`src/rtl/lbm_stream_sched.sv`:
```
// -----------------------------------------------------------------------------
// lbm_stream_sched
//
// Generates the address stream for one lattice-Boltzmann streaming pass.
// For every cell (x, y) and every direction q it presents one request: the
// source cell, the periodic-wrapped neighbour cell, and q. Direction q is the
// innermost loop, then x, then y.
//
// Ports
//   Clk        : single clock, rising-edge active
//   Reset      : asynchronous, active-high
//   Start      : one-cycle pulse that begins a pass (ignored unless idle)
//   Cx_In      : packed signed 8.56 x-velocities, word q at [(8-q)*64 +: 64]
//   Cy_In      : packed signed 8.56 y-velocities, same packing
//   Req_Ready  : downstream accepts the presented request
//   Req_Valid  : a request is presented
//   Src_Addr   : source cell address y*NX+x
//   Dst_Addr   : neighbour cell address y'*NX+x'
//   Dir        : direction index q (0..8)
//   Busy       : a pass is in progress
//   Done       : one-cycle pulse the cycle after the final handshake
//   Dbg_State  : current FSM state (0 idle, 1 issue, 2 finish)
//
// Handshake: a request transfers on a rising edge where Req_Valid and
// Req_Ready are both 1. While Req_Valid=1 and Req_Ready=0, Src_Addr, Dst_Addr
// and Dir hold. Req_Valid never drops without a transfer except on Reset.
// -----------------------------------------------------------------------------
module lbm_stream_sched #(
  parameter int NX     = 16,
  parameter int NY     = 16,
  parameter int WIDTH  = 64*9,
  parameter int ADDR_W = $clog2(NX*NY)
) (
  input  logic              Clk,
  input  logic              Reset,
  input  logic              Start,
  input  logic [WIDTH-1:0]  Cx_In,
  input  logic [WIDTH-1:0]  Cy_In,
  input  logic              Req_Ready,
  output logic              Req_Valid,
  output logic [ADDR_W-1:0] Src_Addr,
  output logic [ADDR_W-1:0] Dst_Addr,
  output logic [3:0]        Dir,
  output logic              Busy,
  output logic              Done,
  output logic [1:0]        Dbg_State
);

  localparam int XW = $clog2(NX);
  localparam int YW = $clog2(NY);

  typedef enum logic [1:0] {
    S_IDLE   = 2'd0,
    S_ISSUE  = 2'd1,
    S_FINISH = 2'd2
  } state_t;

  state_t        state;
  logic [XW-1:0] cur_x;
  logic [YW-1:0] cur_y;
  logic [3:0]    cur_q;
  logic [ADDR_W-1:0] dst_reg;

  // Coordinates of the request that will be presented next: zero when a
  // pass is loaded from idle, otherwise the successor of the current one.
  logic [XW-1:0] sel_x;
  logic [YW-1:0] sel_y;
  logic [3:0]    sel_q;
  logic          last;

  logic signed [7:0] cx_b;
  logic signed [7:0] cy_b;
  logic [XW-1:0]     dst_x;
  logic [YW-1:0]     dst_y;
  logic [ADDR_W-1:0] nxt_dst;

  assign last = (cur_q == 4'd8) && (cur_x == XW'(NX-1)) && (cur_y == YW'(NY-1));

  always_comb begin
    sel_x = '0;
    sel_y = '0;
    sel_q = '0;
    if (state != S_IDLE) begin
      sel_x = cur_x;
      sel_y = cur_y;
      sel_q = cur_q + 4'd1;
      if (cur_q == 4'd8) begin
        sel_q = '0;
        if (cur_x == XW'(NX-1)) begin
          sel_x = '0;
          sel_y = cur_y + YW'(1);
        end else begin
          sel_x = cur_x + XW'(1);
        end
      end
    end
  end

  // Only the integer byte of each 8.56 word matters; constant-index loop
  // keeps the word select free of variable part-selects.
  always_comb begin
    cx_b = '0;
    cy_b = '0;
    for (int i = 0; i < 9; i++) begin
      if (sel_q == 4'(i)) begin
        cx_b = Cx_In[(8-i)*64+56 +: 8];
        cy_b = Cy_In[(8-i)*64+56 +: 8];
      end
    end
  end

  // Offsets saturate to -1/0/+1. Lattice sizes are powers of two, so adding
  // an all-ones value and truncating gives the periodic wrap for -1.
  always_comb begin
    dst_x = sel_x;
    dst_y = sel_y;
    if (cx_b > 8'sd0)      dst_x = sel_x + XW'(1);
    else if (cx_b < 8'sd0) dst_x = sel_x - XW'(1);
    if (cy_b > 8'sd0)      dst_y = sel_y + YW'(1);
    else if (cy_b < 8'sd0) dst_y = sel_y - YW'(1);
    nxt_dst = ADDR_W'({dst_y, dst_x});
  end

  always_ff @(posedge Clk or posedge Reset) begin
    if (Reset) begin
      state     <= S_IDLE;
      Req_Valid <= 1'b0;
      Busy      <= 1'b0;
      Done      <= 1'b0;
      cur_x     <= '0;
      cur_y     <= '0;
      cur_q     <= '0;
      dst_reg   <= '0;
    end else begin
      case (state)
        S_IDLE: begin
          Done <= 1'b0;
          if (Start) begin
            state     <= S_ISSUE;
            Req_Valid <= 1'b1;
            Busy      <= 1'b1;
            cur_x     <= '0;
            cur_y     <= '0;
            cur_q     <= '0;
            dst_reg   <= nxt_dst;
          end
        end
        S_ISSUE: begin
          if (Req_Ready) begin
            if (last) begin
              state     <= S_FINISH;
              Req_Valid <= 1'b0;
              Busy      <= 1'b0;
              Done      <= 1'b1;
            end else begin
              cur_x   <= sel_x;
              cur_y   <= sel_y;
              cur_q   <= sel_q;
              dst_reg <= nxt_dst;
            end
          end
        end
        S_FINISH: begin
          Done  <= 1'b0;
          state <= S_IDLE;
        end
        default: begin
          state     <= S_IDLE;
          Req_Valid <= 1'b0;
          Busy      <= 1'b0;
          Done      <= 1'b0;
        end
      endcase
    end
  end

  assign Src_Addr  = ADDR_W'({cur_y, cur_x});
  assign Dst_Addr  = dst_reg;
  assign Dir       = cur_q;
  assign Dbg_State = state;

endmodule

```
`config.mk`:
```
export PLATFORM = asap7
export DESIGN_NAME = lbm_stream_sched
export DESIGN_NICKNAME = d
export VERILOG_FILES = /design/src/rtl/lbm_stream_sched.sv
export SDC_FILE = /design/constraint.sdc
export NUM_CORES = 1
export LEC_CHECK = 0
export ABC_CLOCK_PERIOD_IN_PS = 940
export BUFFER_PORTS_ARGS = -buffer_cell BUFx2_ASAP7_75t_R
export CORE_AREA = 0.5 0.5 40.3 40.5
export CORNER = TC
export CTS_BUF_LIST = BUFx16f_ASAP7_75t_R
export CTS_CLUSTER_SIZE = 28
export DETAILED_ROUTE_END_ITERATION = 16
export DIE_AREA = 0 0 40.8 41
export GPL_TIMING_DRIVEN = 0
export RECOVER_POWER = 50
export SLEW_MARGIN = 40
export SYNTH_ARGS = -nofsm -noshare
export SYNTH_HDL_FRONTEND = slang
export SYNTH_SLANG_ARGS = --single-unit
```
`constraint.sdc`:
```
# times in ps, capacitances in fF
create_clock -name Clk -period 940 [get_ports Clk]
set_clock_uncertainty 5 [all_clocks]
set_input_delay 47 -clock Clk [delete_from_list [all_inputs] [get_ports Clk]]
set_output_delay 47 -clock Clk [all_outputs]
set_load 2 [all_outputs]
```
==> run summary, run 1 <==
### Clocking
- built — CTS tree
- 24 — number of sinks handled by clock tree synthesis
- 0 — Setup Buffers After CTS
- BUFx16f_ASAP7_75t_R — master cell of the clock root buffer
- 2 — clock tree buffer depth
- 0 — number of gates resized after CTS
- 1 — number of levels the H-tree was split into
- 13 ps — clock-pin slew on the worst setup and hold paths
- 3 — TritonCTS buffer count
- 40 ps — later-pin clock latency in the skew report
- 0 — quantity of hold-fixing buffers added after cts

### Route
- 89 — drt first-iter violations
- 0 — DRC violations left
- 4516 — vias
- 289 um — total M4 wirelength after detailed routing
- 1087 um — Routed M2 length
- 2487 um — Detailed Route WL
- 0 — antenna-violating nets left
- 4 — first-pass detailed-route iteration total
- 2.766 um — DR WL/cell
- 5.023 — via density per instance
- 1001 um — M3 routed WL

### Placement
- 431.7 ps — pre-CTS WS
- 0.5181 — weighted congestion reported at the end of routability-driven placement
- 2196 um — estimated wirelength of the detail-placed design
- 172 — input/output buffers

### GRT
- 3122 um — first-pass GRT wire length
- 4068 — vias in the first global route
- 1.687% — global-route total usage across every layer
- 0 — Overflow after GRT
- 25 — pin count of the biggest net entering global routing

### Logic synthesis
- 42 — Unique masters post-synth
- 1 — number of warnings issued by yosys
- 24 — #FFs+latches synth
- DFFASRHQNx1_ASAP7_75t_R — most instantiated flip-flop cell in the synthesis netlist
- INVx1_ASAP7_75t_R — most frequent cell after synthesis
- 22.97% — proportion of synthesized chip area in sequential cells
- DFFASRHQNx1_ASAP7_75t_R 23%, OR3x1_ASAP7_75t_R 5.3%, OR4x1_ASAP7_75t_R 5.2% — leading post-synthesis cells by cell area
- DFFASRHQNx1_ASAP7_75t_R — top cell type by total area after synthesis
- 330 — number of instances in the synthesized netlist
- 100.0% — share of synthesized registers carrying an async set or reset
- 22.97% — proportion of netlist area held by the largest area contributor
- 39.61 um^2 — post-synth design cell area
- 25 x INVx1_ASAP7_75t_R, 24 x DFFASRHQNx1_ASAP7_75t_R, 24 x OR3x1_ASAP7_75t_R — Synth top cells by count
- 0.1200 um^2 — Post-Syn Area per Cell

### Worst setup path
- 90 ps — delay of the slowest critical-path stage
- 10 — biggest fanout along the worst timing path
- 2 — number of buffer and inverter instances along the worst setup path
- reg -> reg — critical path start-end classification
- DFFASRHQNx1_ASAP7_75t_R — Max stage delay cell, worst path
- 957 ps — Worst EP required
- 512 ps — critical path arrival
- AO32x1_ASAP7_75t_R — CP most frequent cell
- simple AND/OR/NAND/NOR gates — CP top delay family
- NAND2x2 -> BUFx2 -> AND4x1 -> AO32x1 -> OR4x1 -> INVx2 -> AO32x1 -> XOR2x2 -> AO21x1 — critical-path cell list
- register — critical path endpoint category
- register — launching element type of the critical path

### Timing
- 2020 MHz — fmax
- 445.0 ps — Worst Setup Slack, final
- 0 ps — setup_tns
- 495.0 ps — final critical-path required period
- 232.2 ps — Worst Tran Pin Value
- 0 — setup violation total in the final timing report
- no — unrepaired setup endpoints after global routing
- 27.45% — headroom to the max-slew limit
- 52.65% — share of the cycle needed by the critical path after routing
- 0 — number of max-slew violations in the final report
- 0 — count of endpoints failing hold in the final timing report

### Cells and area
- 1686 — number of nets in the finished design
- 63.93% — area added between synthesis and finish
- 51.52% — share of final-layout standard cells stronger than drive strength 1
- 0 — final antenna diode count

### Power and ir drop
- 0.1568 mW — Psw
- 10.2% — share of total power in the clock network
- 76.0% — Comb power frac
- 0.3341 mW — overall power consumption
- 5145 nW/um^2 — ratio of total power to cell area
- 46.93% — net switching fraction of the power
- 0.9298 mV — Max IR drop VDD
- 0.1773 mW — internal power component
- 46.36 nW — reported leakage power
- 13.8% — sequential fraction of design power

### Floorplanning
- 1673 um^2 — die area
- 148 — row cnt
- 2.494% — Initial Utilization
- 1588 um^2 — core box area
- 40.80 um — width of the die
- 1181 — total I/O pin count
- 41 um — Die Height

### Worst hold path
- in -> reg — worst min-delay path class

### Job
- 0 — Max Cap Violations

### Outcome
- complete, no violations — run status

-- state kept, by name, indices dropped and copies added, names as in the netlist --
name	flops
Dst_Addr	8
Dir	4
cur_x	4
cur_y	4
Dbg_State	2
Busy	1
Done	1
-- layout make-up --
class	count	area, um^2
buffer	19	2.027
clock buffer	3	0.9623
fill	5467	1523
inverter	30	1.400
multi-input combinational	256	27.05
sequential	24	9.098
tap	371	10.82
tie	24	1.050
timing repair buffer	172	12.54
-- cell families (layout without fill, tap and decap cells) --
logic type,after synthesis,after routing,synth area share [%]
and+or+nand+nor,160,160,39.42
AOI/OAI and AO/OA,86,86,24.81
buffers and inverters,49,224,8.649
DFF,24,24,22.97
xor gates and xnor gates,10,10,4.049
other,1,24,0.1104
-- worst paths after layout --
check	start	to	slack, ps	depth (start not counted)
max	Dbg_State[1]$_DFFE_PP0P_	Dst_Addr[0]$_DFFE_PP0P_	445	9
min	Start	Dbg_State[0]$_DFFE_PP0P_	47	3
max reg2reg	Dbg_State[1]$_DFFE_PP0P_	Dst_Addr[0]$_DFFE_PP0P_	445	9
max in group asynchronous	Reset	Dst_Addr[2]$_DFFE_PP0P_	827	2
min in group asynchronous	Reset	Done$_DFFE_PP0P_	55	2
min reg2reg	Done$_DFFE_PP0P_	Done$_DFFE_PP0P_	55	1
-- cells in the final DEF, fill, tap and decap left out, types with 3 or more instances in the layout --
master / netlist / final
AO32x1_ASAP7_75t_R: 11 / 11
AND4x1_ASAP7_75t_R: 9 / 9
AND5x1_ASAP7_75t_R: 9 / 9
OAI21x1_ASAP7_75t_R: 8 / 8
OA211x2_ASAP7_75t_R: 3 / 3
AO22x1_ASAP7_75t_R: 11 / 11
AND3x1_ASAP7_75t_R: 11 / 11
OR4x1_ASAP7_75t_R: 20 / 20
TIEHIx1_ASAP7_75t_R: 1 / 24
NAND2x1_ASAP7_75t_R: 15 / 15
INVx2_ASAP7_75t_R: 4 / 4
INVx1_ASAP7_75t_R: 25 / 25
AOI21x1_ASAP7_75t_R: 4 / 4
BUFx16f_ASAP7_75t_R: 0 / 3
AO221x1_ASAP7_75t_R: 7 / 7
OR5x1_ASAP7_75t_R: 12 / 12
NOR2x1_ASAP7_75t_R: 13 / 13
AO21x1_ASAP7_75t_R: 21 / 21
OA21x2_ASAP7_75t_R: 15 / 15
OR3x1_ASAP7_75t_R: 24 / 24
BUFx2_ASAP7_75t_R: 11 / 183
DFFASRHQNx1_ASAP7_75t_R: 24 / 24
XNOR2x2_ASAP7_75t_R: 9 / 9
OR2x2_ASAP7_75t_R: 18 / 18
AND2x2_ASAP7_75t_R: 21 / 21
-- power by group through the flow --
stage / logic, mW / registers [mW] / clock network, mW
after floorplan: 0.182 / 0.0458 / 0
after global placement: 0.261 / 0.0465 / 0
after detailed placement: 0.262 / 0.0464 / 0
after CTS: 0.263 / 0.0460 / 0.0344
after global routing: 0.272 / 0.0464 / 0.0352
final: 0.254 / 0.0460 / 0.0342
-- routing by layer --
| layer | share of wire (%) | vias to the layer above | GRT usage (%) |
|---|---|---|---|
| M1 | - | 1620 | - |
| M2 | 44 | 2401 | 4.183 |
| M3 | 40 | 381 | 2.904 |
| M4 | 12 | 114 | 0.9119 |
| M5 | 4.4 | 0 | 0.2918 |
| M6 | 0 | 0 | 0 |
| M7 | 0 | - | 0 |
-- metrics by stage --
stage	util, %	area [um^2]	hold WS, ps	std cells
after floorplan	-	40.62	51.53	353
after global placement	4.028	63.98	54.77	896
after detailed placement	4.029	63.99	54.76	896
after CTS	4.090	64.95	29.43	899
after global routing	4.089	64.94	49.70	899
final	4.089	64.94	46.74	899
-- worst min-delay path, stage by stage --
cell,delay [ps]
BUFx2_ASAP7_75t_R,16
AND3x1_ASAP7_75t_R,19
AO21x1_ASAP7_75t_R,22
(Power assumes the default switching activity.)
==> inputs of run 2 (changes only) <==
Settings changed: ABC_CLOCK_PERIOD_IN_PS 940 to 470, CORE_AREA 0.5 0.5 40.3 40.5 to 0.5 0.5 40 40.2, DIE_AREA 0 0 40.8 41 to 0 0 40.5 40.7.
Clock period 940 ps to 470 ps, I/O delays scaled along.
==> run 2 against run 1 <==
- sequential share of layout area down 0.088 points
- via count increased by 1.8%
- die area decreased by 1.5%
- critical path depth decreased by 1
- routed wire length up 1.0%
- sequential power is 100% higher
- critical endpoint is now Dst_Addr[3]$_DFFE_PP0P_
- largest power group unchanged
==> run summary, run 2 (synthesis gave the netlist of run 1 again) <==
### Worst setup path
- 10 — biggest fanout along the worst timing path
- 79 ps — delay of the slowest critical-path stage
- register — critical path endpoint category
- BUFx3 -> AND2x2 -> OR5x1 -> OR4x1 -> AOI211x1 -> AO221x1 -> AND5x1 -> AO221x1 — critical-path cell list
- 485 ps — Worst EP required
- AO221x1_ASAP7_75t_R — CP most frequent cell
- reg -> reg — critical path start-end classification
- 472 ps — critical path arrival
- register — launching element type of the critical path
- DFFASRHQNx1_ASAP7_75t_R — Max stage delay cell, worst path

### Timing
- 13.30 ps — Worst Setup Slack, final
- 0 — setup violation total in the final timing report
- 0 — count of endpoints failing hold in the final timing report
- 0 — number of max-slew violations in the final report
- 223.2 ps — Worst Tran Pin Value
- 97.17% — share of the cycle needed by the critical path after routing
- 2190 MHz — fmax
- 30.27% — headroom to the max-slew limit
- no — unrepaired setup endpoints after global routing
- 456.7 ps — final critical-path required period

### Route
- 4 — first-pass detailed-route iteration total
- 0 — antenna-violating nets left
- 99 — drt first-iter violations
- 0 — DRC violations left
- 4596 — vias
- 2.797 um — DR WL/cell
- 5.118 — via density per instance
- 2512 um — Detailed Route WL

### Cells and area
- 0 — final antenna diode count
- 52.82% — share of final-layout standard cells stronger than drive strength 1
- 4.205% — Layout Utilization
- 64.96% — area added between synthesis and finish
- 1689 — number of nets in the finished design
- 183 x BUFx2_ASAP7_75t_R, 25 x INVx1_ASAP7_75t_R, 24 x DFFASRHQNx1_ASAP7_75t_R, 24 x TIEHIx1_ASAP7_75t_R, 24 x OR3x1_ASAP7_75t_R — top library cells by usage in the layout, fill and taps aside
- BUFx2_ASAP7_75t_R — commonest non-fill, non-tap cell in the layout
- 8 — number of flip-flops under the largest register name

### GRT
- 0 — Overflow after GRT
- 25 — pin count of the biggest net entering global routing
- 3217 um — first-pass GRT wire length
- 4187 — vias in the first global route
- 1.746% — global-route total usage across every layer

### Clocking
- 24 — number of sinks handled by clock tree synthesis
- BUFx16f_ASAP7_75t_R — master cell of the clock root buffer
- 14 ps — clock-pin slew on the worst setup and hold paths
- built — CTS tree
- 1 — number of levels the H-tree was split into
- 2 — clock tree buffer depth
- 3 — TritonCTS buffer count
- 40 ps — later-pin clock latency in the skew report
- 0 — quantity of hold-fixing buffers added after cts

### Power and ir drop
- 75.7% — Comb power frac
- 0.3058 mW — Psw
- 0.3576 mW — internal power component
- 10.5% — share of total power in the clock network
- 13.9% — sequential fraction of design power
- 10150 nW/um^2 — ratio of total power to cell area
- 46.09% — net switching fraction of the power
- 2.332 mV — Max IR drop VDD
- 47.15 nW — reported leakage power

### Placement
- 172 — input/output buffers
- 0.5260 — weighted congestion reported at the end of routability-driven placement
- 2225 um — estimated wirelength of the detail-placed design
- -38.58 ps — pre-CTS WS

### Floorplanning
- 40.70 um — Die Height
- 1648 um^2 — die area
- 1554 um^2 — core box area
- 146 — row cnt
- 40.50 um — width of the die
- 1181 — total I/O pin count
- 2.549% — Initial Utilization

### Job
- 0 — Max Cap Violations

### Worst hold path
- in -> reg — worst min-delay path class

### Outcome
- complete, no violations — run status

run 2: layout make-up:
| cell class | count | area [um^2] |
|---|---|---|
| buffer | 19 | 2.027 |
| clock buffer | 3 | 0.9623 |
| clock inverter | 1 | 0.05832 |
| fill | 5277 | 1489 |
| inverter | 30 | 1.400 |
| multi-input combinational | 256 | 27.28 |
| sequential | 24 | 9.098 |
| tap | 366 | 10.67 |
| tie | 24 | 1.050 |
| timing repair buffer | 175 | 12.80 |
run 2: repair_timing:
item / CTS / global route
setup endpoints to repair: 7 / 5
gates resized for setup: 2 / 3
endpoints found under the hold margin: 0 / 0
pin swaps: 1 / 0
setup buffers: 3 / 0
run 2: path summary, 6_finish.rpt:
check | start | end | slack [ps] | cells after the start
max in group asynchronous | Reset | Dst_Addr[2]$_DFFE_PP0P_ | 385 | 2
hold reg to reg | Done$_DFFE_PP0P_ | Done$_DFFE_PP0P_ | 56 | 1
setup reg to reg | Dbg_State[1]$_DFFE_PP0P_ | Dst_Addr[3]$_DFFE_PP0P_ | 13 | 8
min in group asynchronous | Reset | Dbg_State[1]$_DFFE_PP0P_ | 31 | 2
setup / recovery | Dbg_State[1]$_DFFE_PP0P_ | Dst_Addr[3]$_DFFE_PP0P_ | 13 | 8
hold / removal | Start | Dbg_State[0]$_DFFE_PP0P_ | 23 | 3
run 2: worst max-delay path: cells and delay by family, from the launching register on:
kind | cells | cell delay, ps
and+or+nand+nor | 4 | 193
AOI/OAI and AO/OA | 3 | 115
DFF | 1 | 79
buffers and inverters | 1 | 37
run 2: per-stage QoR:
stage | instance area [um^2] | hold slack, ps | TNS [ps] | std cells | total power [mW]
detailed placement | 63.85 | 49.36 | -156.2 | 891 | 0.6000
CTS | 65.32 | 7.588 | 0 | 898 | 0.6741
global route | 65.35 | 23.46 | 0 | 898 | 0.6992
global placement | 63.83 | 56.19 | -149.7 | 891 | 0.5994
floorplan | 40.62 | 41.33 | 0 | 353 | 0.4555
finish | 65.35 | 22.82 | 0 | 898 | 0.6635
run 2: power groups by stage:
stage,Combinational (mW),Sequential [mW],Clock (mW)
after global placement,0.506,0.0930,0
after detailed placement,0.507,0.0932,0
after CTS,0.512,0.0920,0.0702
final,0.502,0.0919,0.0695
after floorplan,0.364,0.0915,0
after global routing,0.534,0.0930,0.0725
run 2: metal layers:
layer	track usage (%)	routed length, um
M2	4.024	995
M3	3.054	1030
M4	1.159	373
M5	0.3570	113
M6	0	0
M7	0	0
==> inputs of run 3 (changes only) <==
Settings changed: ABC_CLOCK_PERIOD_IN_PS 470 to 551, CORE_AREA 0.5 0.5 40 40.2 to 2 2 38.4 38.6, DIE_AREA 0 0 40.5 40.7 to 0 0 40.4 40.6, PLACE_DENSITY_LB_ADDON set to 0.25.
Clock period 470 ps to 551 ps, I/O delays scaled along.
==> run 3 against run 2 <==
- critical path depth increased by 1
- sequential cell count unchanged
- core utilization grew 0.66 points
- cell area decreased by 2.1%
- global-route usage is 0.20 points higher
- power decreased by 14%
- critical path type unchanged
==> run summary, run 3 (synthesis gave the netlist of run 1 again) <==
### Outcome
- complete, no violations — run status

### Clocking
- 3 — TritonCTS buffer count
- 1 — number of levels the H-tree was split into
- 39 ps — later-pin clock latency in the skew report
- 0 — quantity of hold-fixing buffers added after cts
- BUFx16f_ASAP7_75t_R — master cell of the clock root buffer
- 0 — Setup Buffers After CTS
- 13 ps — clock-pin slew on the worst setup and hold paths
- 0 — number of gates resized after CTS
- 24 — number of sinks handled by clock tree synthesis
- 2 — clock tree buffer depth
- built — CTS tree

### Worst setup path
- AO32x1_ASAP7_75t_R — CP most frequent cell
- 518 ps — critical path arrival
- Dbg_State[1]$_DFFE_PP0P_ — source of the critical timing path
- register — critical path endpoint category
- 568 ps — Worst EP required
- 9 — FF-to-FF path depth
- register — launching element type of the critical path
- Dst_Addr[0]$_DFFE_PP0P_ — CP endpoint
- 50 ps — register-to-register path setup slack
- 10 — biggest fanout along the worst timing path
- reg -> reg — critical path start-end classification
- 89 ps — delay of the slowest critical-path stage
- Dbg_State[1]$_DFFE_PP0P_ — R2R Path Start
- DFFASRHQNx1_ASAP7_75t_R — Max stage delay cell, worst path
- NAND2x2 -> BUFx2 -> AND4x1 -> AO32x1 -> OR4x1 -> INVx2 -> AO32x1 -> XOR2x2 -> AO21x1 — critical-path cell list
- Dst_Addr[0]$_DFFE_PP0P_ — Crit Reg-Reg Endpoint

### Floorplanning
- 1181 — total I/O pin count
- 40.60 um — Die Height
- 134 — row cnt
- 3.013% — Initial Utilization
- 1315 um^2 — core box area
- 40.40 um — width of the die
- 1640 um^2 — die area

### Route
- 2807 um — Detailed Route WL
- 143 — drt first-iter violations
- 0 — DRC violations left
- 0 — antenna-violating nets left
- 4 — first-pass detailed-route iteration total
- 5.221 — via density per instance
- 4516 — vias
- 3.245 um — DR WL/cell

### Timing
- 1996 MHz — fmax
- 49.88 ps — Worst Setup Slack, final
- 90.95% — share of the cycle needed by the critical path after routing
- 27.51% — headroom to the max-slew limit
- 232.0 ps — Worst Tran Pin Value
- 0 ps — setup_tns
- no — unrepaired setup endpoints after global routing
- 0 — count of endpoints failing hold in the final timing report
- 501.1 ps — final critical-path required period
- 0 — number of max-slew violations in the final report
- 0 — setup violation total in the final timing report

### GRT
- 4205 — vias in the first global route
- 0 — Overflow after GRT
- 3593 um — first-pass GRT wire length
- 25 — pin count of the biggest net entering global routing
- 1.945% — global-route total usage across every layer

### Placement
- 172 — input/output buffers
- 0.5194 — weighted congestion reported at the end of routability-driven placement
- 33.35 ps — pre-CTS WS
- 2512 um — estimated wirelength of the detail-placed design
- 861 — Inst Count DP

### Job
- 0 — Max Cap Violations

### Cells and area
- 8 — number of flip-flops under the largest register name
- BUFx2_ASAP7_75t_R — commonest non-fill, non-tap cell in the layout
- 183 x BUFx2_ASAP7_75t_R, 25 x INVx1_ASAP7_75t_R, 24 x DFFASRHQNx1_ASAP7_75t_R, 24 x TIEHIx1_ASAP7_75t_R, 24 x OR3x1_ASAP7_75t_R — top library cells by usage in the layout, fill and taps aside
- 61.54% — area added between synthesis and finish
- 0 — final antenna diode count
- 51.61% — share of final-layout standard cells stronger than drive strength 1
- 865 — filler-free cell count of the finished design
- 1686 — number of nets in the finished design

### Worst hold path
- Start — Worst Min Path Start
- in -> reg — worst min-delay path class

### Power and ir drop
- 0.5713 mW — overall power consumption
- 8928 nW/um^2 — ratio of total power to cell area
- 1.762 mV — Max IR drop VDD
- 46.44 nW — reported leakage power

run 3: worst min-delay path by stage:
stage          depth (start not counted)                        to
6_report                               3  Dbg_State[0]$_DFFE_PP0P_
4_1_cts                                2          Busy$_DFFE_PP0P_
5_1_grt                                3  Dbg_State[0]$_DFFE_PP0P_
3_5_place_dp                           1          Done$_DFFE_PP0P_
2_1_floorplan                          3          Done$_DFFE_PP0P_
3_3_place_gp                           1          Done$_DFFE_PP0P_
run 3: per-stage QoR:
stage	hold WS [ps]	cell area (um^2)	utilization, %
finish	27.89	63.99	4.867
global route	30.87	63.99	4.867
CTS	13.51	64.01	4.868
detailed placement	56.26	62.97	4.789
global placement	55.54	62.96	4.788
floorplan	45.38	40.62	-
run 3: final cells by class:
type	count	area, um^2
flip-flops and latches	24	9.098
well taps	336	9.798
fillers	4808	1251
inverters	30	1.400
tie cells	24	1.050
repair buffers	172	12.54
multi-input cells	256	27.05
plain buffers	19	2.027
clock buffers	3	0.9623
clock inverters	1	0.07290
run 3: per-layer routing:
metal	vias up	wire (um)	part of all wire, %	track usage (%)
M1	1621	-	-	-
M2	2485	1337	48	5.101
M3	299	1009	36	2.986
M4	111	236	8.4	0.7365
M5	0	224	8.0	0.8517
M6	0	0	0	0
M7	-	0	0	0
run 3: report_power, final:
part           internal, mW  switching [mW]  leakage [nW]  total [mW]
Clock                0.0385          0.0223          1.61      0.0609
Sequential           0.0681          0.0107          3.87      0.0788
Combinational         0.196           0.235          41.0       0.432
run 3: worst max-delay path, delay by kind of cell (launching register included):
| family | cells | cell delay [ps] |
|---|---|---|
| flip-flops | 1 | 89 |
| AO/OA/AOI/OAI | 3 | 111 |
| buffers and inverters | 2 | 74 |
| XOR/XNOR | 1 | 43 |
| AND/OR/NAND/NOR | 3 | 151 |
